`src/rtl/gcd_pkg.sv`:
```
// Shared types and constants for the gcd scheduler slice.
// Carries the scheduler state encoding and the width/requester limits.
package gcd_pkg;

  localparam int GCD_XLEN     = 32;
  localparam int GCD_NREQ_MAX = 16;

  typedef enum logic [1:0] {
    IDLE = 2'd0,
    LOAD = 2'd1,
    WAIT = 2'd2,
    RESP = 2'd3
  } sched_state_e;

endpackage

```
`src/rtl/gcd_sched_if.sv`:
```
// Requester and core-side bundle of gcd_sched.
// slave: the scheduler. master: the requesters plus the gcd core.
interface gcd_sched_if import gcd_pkg::*; #(
  parameter int XLEN = GCD_XLEN,
  parameter int NREQ = 4
) ();

  logic [NREQ-1:0]      req_valid_i;
  logic [NREQ-1:0]      req_ready_o;
  logic [NREQ*XLEN-1:0] req_a_i;
  logic [NREQ*XLEN-1:0] req_b_i;
  logic [NREQ-1:0]      rsp_valid_o;
  logic [NREQ-1:0]      rsp_ready_i;
  logic [XLEN-1:0]      rsp_gcd_o;
  logic                 gcd_ld_o;
  logic [XLEN-1:0]      gcd_a_o;
  logic [XLEN-1:0]      gcd_b_o;
  logic                 gcd_ready_i;
  logic                 gcd_valid_i;
  logic [XLEN-1:0]      gcd_result_i;

  modport slave (
    input  req_valid_i, req_a_i, req_b_i, rsp_ready_i,
    input  gcd_ready_i, gcd_valid_i, gcd_result_i,
    output req_ready_o, rsp_valid_o, rsp_gcd_o,
    output gcd_ld_o, gcd_a_o, gcd_b_o
  );

  modport master (
    output req_valid_i, req_a_i, req_b_i, rsp_ready_i,
    output gcd_ready_i, gcd_valid_i, gcd_result_i,
    input  req_ready_o, rsp_valid_o, rsp_gcd_o,
    input  gcd_ld_o, gcd_a_o, gcd_b_o
  );

endinterface

```
`src/rtl/gcd_sched_rr_arbiter.sv`:
```
// Combinational round-robin arbiter: grants the first requester at or
// after ptr, searching upward and wrapping.
module rr_arbiter #(
  parameter int N = 4
) (
  input  logic [N-1:0]         req,
  input  logic [$clog2(N)-1:0] ptr,
  output logic [N-1:0]         gnt,
  output logic [$clog2(N)-1:0] gnt_idx,
  output logic                 any
);

  localparam int IW = $clog2(N);

  always_comb begin
    int idx;
    idx     = 0;
    gnt     = '0;
    gnt_idx = '0;
    any     = 1'b0;
    for (int k = 0; k < N; k++) begin
      idx = int'(ptr) + k;
      if (idx >= N) idx = idx - N;
      if (!any && req[idx]) begin
        any          = 1'b1;
        gnt[idx]     = 1'b1;
        gnt_idx      = IW'(idx);
      end
    end
  end

endmodule

```
`src/rtl/gcd_sched.sv`:
```
// Round-robin scheduler sharing one gcd core among NREQ requesters,
// with a bypass that answers zero-operand pairs without the core.
module gcd_sched import gcd_pkg::*; #(
  parameter int XLEN = GCD_XLEN,
  parameter int NREQ = 4
) (
  input  logic                    clk_i,
  input  logic                    rst_i,
  gcd_sched_if.slave              bus,
  output logic                    busy_o,
  output logic [$clog2(NREQ)-1:0] owner_o
);

  localparam int IW = $clog2(NREQ);

  if (NREQ < 2 || NREQ > GCD_NREQ_MAX) begin : g_nreq_check
    $error("gcd_sched: NREQ must be within 2..GCD_NREQ_MAX");
  end

  function automatic logic [IW-1:0] wrap_inc(input logic [IW-1:0] v);
    return (int'(v) == NREQ - 1) ? '0 : v + 1'b1;
  endfunction

  function automatic logic is_bypass(input logic [XLEN-1:0] a, input logic [XLEN-1:0] b);
    return (a == '0) || (b == '0);
  endfunction

  sched_state_e    state, state_nxt;
  logic [IW-1:0]   ptr, owner, gnt_idx;
  logic [NREQ-1:0] gnt;
  logic            any;
  logic [XLEN-1:0] a_q, b_q, res_q, a_sel, b_sel;
  logic            grant, bypass, rsp_hs;

  rr_arbiter #(.N(NREQ)) u_arb (
    .req     (bus.req_valid_i),
    .ptr     (ptr),
    .gnt     (gnt),
    .gnt_idx (gnt_idx),
    .any     (any)
  );

  // Grant is masked by reset so req_ready_o stays low while rst_i is high.
  assign grant  = (state == IDLE) && any && bus.gcd_ready_i && !rst_i;
  assign a_sel  = bus.req_a_i[int'(gnt_idx)*XLEN +: XLEN];
  assign b_sel  = bus.req_b_i[int'(gnt_idx)*XLEN +: XLEN];
  assign bypass = is_bypass(a_sel, b_sel);
  assign rsp_hs = (state == RESP) && bus.rsp_ready_i[owner];

  always_ff @(posedge clk_i or posedge rst_i) begin
    if (rst_i) state <= IDLE;
    else       state <= state_nxt;
  end

  always_comb begin
    state_nxt       = state;
    bus.req_ready_o = '0;
    bus.rsp_valid_o = '0;
    bus.gcd_ld_o    = 1'b0;
    unique case (state)
      IDLE: begin
        if (grant) begin
          bus.req_ready_o = gnt;
          state_nxt       = bypass ? RESP : LOAD;
        end
      end
      LOAD: begin
        bus.gcd_ld_o = 1'b1;
        state_nxt    = WAIT;
      end
      WAIT: begin
        if (bus.gcd_valid_i) state_nxt = RESP;
      end
      RESP: begin
        bus.rsp_valid_o[owner] = 1'b1;
        if (rsp_hs) state_nxt = IDLE;
      end
      default: state_nxt = IDLE;
    endcase
  end

  // Operand, result, owner and pointer registers.
  always_ff @(posedge clk_i or posedge rst_i) begin
    if (rst_i) begin
      a_q   <= '0;
      b_q   <= '0;
      res_q <= '0;
      owner <= '0;
      ptr   <= '0;
    end else begin
      if (grant) begin
        a_q   <= a_sel;
        b_q   <= b_sel;
        owner <= gnt_idx;
        if (bypass) res_q <= a_sel | b_sel;
      end
      if (state == WAIT && bus.gcd_valid_i) res_q <= bus.gcd_result_i;
      if (rsp_hs) ptr <= wrap_inc(owner);
    end
  end

  assign bus.rsp_gcd_o = res_q;
  assign bus.gcd_a_o   = a_q;
  assign bus.gcd_b_o   = b_q;
  assign busy_o        = (state != IDLE);
  assign owner_o       = owner;

endmodule

```
`src/flat_wrapper.sv`:
```
// flat-port wrapper written by rule: the top's interface ports become plain ports
module gcd_sched_flat import gcd_pkg::*;
#(
  parameter int XLEN = GCD_XLEN,
  parameter int NREQ = 4
)
  (clk_i, rst_i, busy_o, owner_o, bus_req_valid_i, bus_req_a_i, bus_req_b_i, bus_rsp_ready_i, bus_gcd_ready_i, bus_gcd_valid_i, bus_gcd_result_i, bus_req_ready_o, bus_rsp_valid_o, bus_rsp_gcd_o, bus_gcd_ld_o, bus_gcd_a_o, bus_gcd_b_o);
  gcd_sched_if #(.XLEN(XLEN), .NREQ(NREQ)) bus_i ();
  input  logic clk_i;
  input  logic rst_i;
  output logic busy_o;
  output logic [$clog2(NREQ)-1:0] owner_o;
  input wire logic [$bits(bus_i.req_valid_i)-1:0] bus_req_valid_i;
  input wire logic [$bits(bus_i.req_a_i)-1:0] bus_req_a_i;
  input wire logic [$bits(bus_i.req_b_i)-1:0] bus_req_b_i;
  input wire logic [$bits(bus_i.rsp_ready_i)-1:0] bus_rsp_ready_i;
  input wire logic [$bits(bus_i.gcd_ready_i)-1:0] bus_gcd_ready_i;
  input wire logic [$bits(bus_i.gcd_valid_i)-1:0] bus_gcd_valid_i;
  input wire logic [$bits(bus_i.gcd_result_i)-1:0] bus_gcd_result_i;
  output wire logic [$bits(bus_i.req_ready_o)-1:0] bus_req_ready_o;
  output wire logic [$bits(bus_i.rsp_valid_o)-1:0] bus_rsp_valid_o;
  output wire logic [$bits(bus_i.rsp_gcd_o)-1:0] bus_rsp_gcd_o;
  output wire logic [$bits(bus_i.gcd_ld_o)-1:0] bus_gcd_ld_o;
  output wire logic [$bits(bus_i.gcd_a_o)-1:0] bus_gcd_a_o;
  output wire logic [$bits(bus_i.gcd_b_o)-1:0] bus_gcd_b_o;
  assign bus_i.req_valid_i = bus_req_valid_i;
  assign bus_i.req_a_i = bus_req_a_i;
  assign bus_i.req_b_i = bus_req_b_i;
  assign bus_i.rsp_ready_i = bus_rsp_ready_i;
  assign bus_i.gcd_ready_i = bus_gcd_ready_i;
  assign bus_i.gcd_valid_i = bus_gcd_valid_i;
  assign bus_i.gcd_result_i = bus_gcd_result_i;
  assign bus_req_ready_o = bus_i.req_ready_o;
  assign bus_rsp_valid_o = bus_i.rsp_valid_o;
  assign bus_rsp_gcd_o = bus_i.rsp_gcd_o;
  assign bus_gcd_ld_o = bus_i.gcd_ld_o;
  assign bus_gcd_a_o = bus_i.gcd_a_o;
  assign bus_gcd_b_o = bus_i.gcd_b_o;
  gcd_sched #(.XLEN(XLEN), .NREQ(NREQ)) u_core (.clk_i(clk_i), .rst_i(rst_i), .bus(bus_i), .busy_o(busy_o), .owner_o(owner_o));
endmodule
```
`config.mk`:
```
export PLATFORM = ihp-sg13g2
export DESIGN_NAME = gcd_sched_flat
export DESIGN_NICKNAME = d
export VERILOG_FILES = /design/src/rtl/gcd_pkg.sv /design/src/rtl/gcd_sched_if.sv /design/src/rtl/gcd_sched_rr_arbiter.sv /design/src/rtl/gcd_sched.sv /design/src/flat_wrapper.sv
export SDC_FILE = /design/constraint.sdc
export NUM_CORES = 1
export LEC_CHECK = 0
export ABC_AREA = 1
export BUFFER_PORTS_ARGS = -buffer_cell sg13g2_buf_1
export CORE_MARGIN = 17
export CORE_UTILIZATION = 45
export CTS_BUF_LIST = sg13g2_buf_2
export CTS_CLUSTER_DIAMETER = 80
export DETAILED_ROUTE_END_ITERATION = 6
export PLACE_DENSITY = 0.84
export SLEW_MARGIN = 10
export SYNTH_ARGS = -nofsm -noshare
export SYNTH_HDL_FRONTEND = slang
export SYNTH_SLANG_ARGS = --single-unit
```
`constraint.sdc`:
```
create_clock -name clk_i -period 3 [get_ports clk_i]
set_input_delay 0.15 -clock clk_i [delete_from_list [all_inputs] [get_ports clk_i]]
set_output_delay 0.15 -clock clk_i [all_outputs]
set_load 0.05 [all_outputs]
```
==> flow_summary.ini <==
[route]
drtPass1Iterations = 4
drtAntennaViolNets = 0
via_per_inst = 5.82
first_iter_violations = 625
wl_um = 47600
drc_errors = 0
wl_per_cell_um = 28.9
vias = 9590

[critical_path]
worst_setup_path_start_kind = register
critPathKind = reg2reg
cp_common_cell = nand2_2
timing.critical_path.buf_inv = 10
crit_required_ns = 3.24
slowest_stage = dfrbpq_2
worst_setup_path_end_kind = register
critPathMaxFanout = 8
cp_data_arrival_time_ns = 2.97
cpPeakStageDelay_ns = 0.25
path_delay_family = simple AND/OR/NAND/NOR gates

[timing]
slew_headroom = 0.809
period_minus_slack_ns = 2.73
slew_viol_final = 0
period_share = 0.909
finalHoldViolCount = 0
fmax_ghz = 0.367
worst_pin_slew_ns = 0.478
skew_ns = 0.0142
grt_setup_unrepaired = no
fin_tns_setup_ns = 0
setup_viol = 0
drv_fanout = 1

[clock_tree]
clk_pin_slew_ns = 0.08
clk_path_buf_depth = 2
cts_inserted_buffers = 17
clk_latency_ns = 0.36
root_buffer = buf_2
cts_tree = built
cts_sinks = 102
h-tree-depth = 4

[worst_hold_path]
worstHoldPathType = in2reg

[final_layout]
diodes = 0
fin_nets = 1941
syn_to_final_growth_pct = 23.7
drive_gt1_frac = 0.131

[placed_design]
io_buffers = 407
gp_congestion = 0.642
dpl.hpwl_um = 41200

[grt]
grt_max_degree = 17
grt_pass1_wl_um = 69000
grt_use_total = 0.132
grt_overflow_total = 0
grt_pass1_vias = 9645
antenna_found_initial = 0

[run]
drv_cap = 0

[die]
ioPinCount = 408
core_area_um2 = 32100
die_y_um = 215
start_util = 0.459
die_w_um = 215
die_area_um2 = 46200
nWellTaps = 0
rows = 47

[logic_synthesis]
yosysWarnings = 1
ys_types = 24
netlist_area_um2 = 14700
synth_fp_nets = 1415
synthCells = 1115
avgSynthCellArea_um2 = 13.2
ys_seq_area_frac = 0.340
ys_ff_latch = 102

[status]
outcome = finished with violations
failed_checks = max-fanout violations
-- through the flow --
| stage | hold slack [ns] | setup WS [ns] | utilization | instances | instance area, um2 |
|---|---|---|---|---|---|
| after floorplan | 0.284 | 0.174 | - | 1115 | 14700 |
| after global placement | 0.288 | 0.195 | 0.549 | 1599 | 17600 |
| after detailed placement | 0.288 | 0.0171 | 0.550 | 1600 | 17600 |
| after CTS | 0.0114 | 0.0540 | 0.557 | 1628 | 17800 |
| after global routing | 0.000979 | 0.0226 | 0.568 | 1649 | 18200 |
| final | 0.0552 | 0.273 | 0.568 | 1649 | 18200 |
-- cell families after synthesis --
group	synth area share
xor gates and xnor gates	0.00197
buffers and inverters	0.113
AOI/OAI and AO/OA	0.0971
DFF	0.340
and+or+nand+nor	0.449
-- layout make-up --
class                           count  area, um2
Clock buffer                       17        154
Clock inverter                     10       54.4
Fill cell                        1846      13900
Inverter                           21        131
Multi-Input combinational cell    899       8060
Sequential cell                   102       5000
Timing Repair Buffer              600       4810
-- final timing paths --
path,startpoint,to,slack (ns),cells after the start
setup / recovery,u_core.ptr[0]$_DFFE_PP0P_,u_core.bus.rsp_gcd_o[22]$_DFFE_PP0P_,0.27,30
hold / removal,bus_gcd_result_i[4],u_core.bus.rsp_gcd_o[4]$_DFFE_PP0P_,0.06,4
setup reg to reg,u_core.ptr[0]$_DFFE_PP0P_,u_core.bus.rsp_gcd_o[22]$_DFFE_PP0P_,0.27,30
hold reg to reg,u_core.bus.rsp_gcd_o[29]$_DFFE_PP0P_,u_core.bus.rsp_gcd_o[29]$_DFFE_PP0P_,0.31,2
max in group asynchronous,rst_i,u_core.bus.gcd_a_o[10]$_DFFE_PP0P_,1.71,7
min in group asynchronous,rst_i,u_core.bus.gcd_a_o[5]$_DFFE_PP0P_,0.19,2
-- flip-flops by register name (all words and copies together), names as in the netlist --
name	cells
u_core.bus.rsp_gcd_o	32
u_core.bus.gcd_a_o	32
u_core.owner_o	2
u_core.bus.gcd_b_o	32
u_core.state	2
u_core.ptr	2
-- worst min-delay path, stage by stage --
cell	delay [ns]
buf_1	0.05
a21o_1	0.11
nand2_2	0.03
nand2_1	0.04
-- cells in the mapped netlist --
cell      count  area (um2)
a21o_1       32         406
a21oi_1     106         962
a221oi_1      1        14.5
a22oi_1       1        10.8
buf_1        27         196
buf_16       13         590
buf_2        23         209
buf_4        19         276
buf_8        11         259
dfrbpq_1    102        5000
inv_1        18        98.0
inv_2         2        14.5
inv_8         1        18.1
nand2_1     200        1450
nand2_2     132        1440
nand2b_1      1        9.07
nand3_1     297        2690
nor2_1       85         617
nor2_2       26         283
nor2b_1       4        36.3
nor3_1        8        72.6
o21ai_1       4        36.3
xnor2_1       1        14.5
xor2_1        1        14.5
-- what timing repair did --
item / CTS / global route
endpoints found under the setup margin: 9 / 32
pin swaps: 0 / 1
endpoints found under the hold margin: 0 / 19
setup buffers: 1 / 2
resized for setup: 0 / 13
hold buffers: 0 / 19
-- layer usage --
metal,part of all wire,wire length [um],global-route usage,vias up
Metal2,0.49,23500,0.313,4433
Metal4,0.042,2000,0.00563,0
Metal1,-,-,-,4864
Metal3,0.46,22100,0.220,293
Metal5,0,0,0,-
-- cell usage in the layout, fill, tap and decap left out --
master	netlist	final
nand2_1	200	200
buf_4	19	5
a21oi_1	106	106
nor3_1	8	8
buf_2	23	35
a21o_1	32	32
nand2_2	132	132
buf_1	27	545
inv_1	18	28
nor2_1	85	85
xor2_1	1	1
inv_2	2	2
xnor2_1	1	1
nor2_2	26	26
nor2b_1	4	4
dfrbpq_1	102	100
nand2b_1	1	1
nand3_1	297	297
inv_8	1	1
dlygate4sd3_1	0	19
buf_8	11	13
o21ai_1	4	4
a221oi_1	1	1
dfrbpq_2	0	2
a22oi_1	1	1
Power is left out: the tool's default activity adds up to more than one toggle a clock period on the data nets, which glitch-free logic cannot reach.
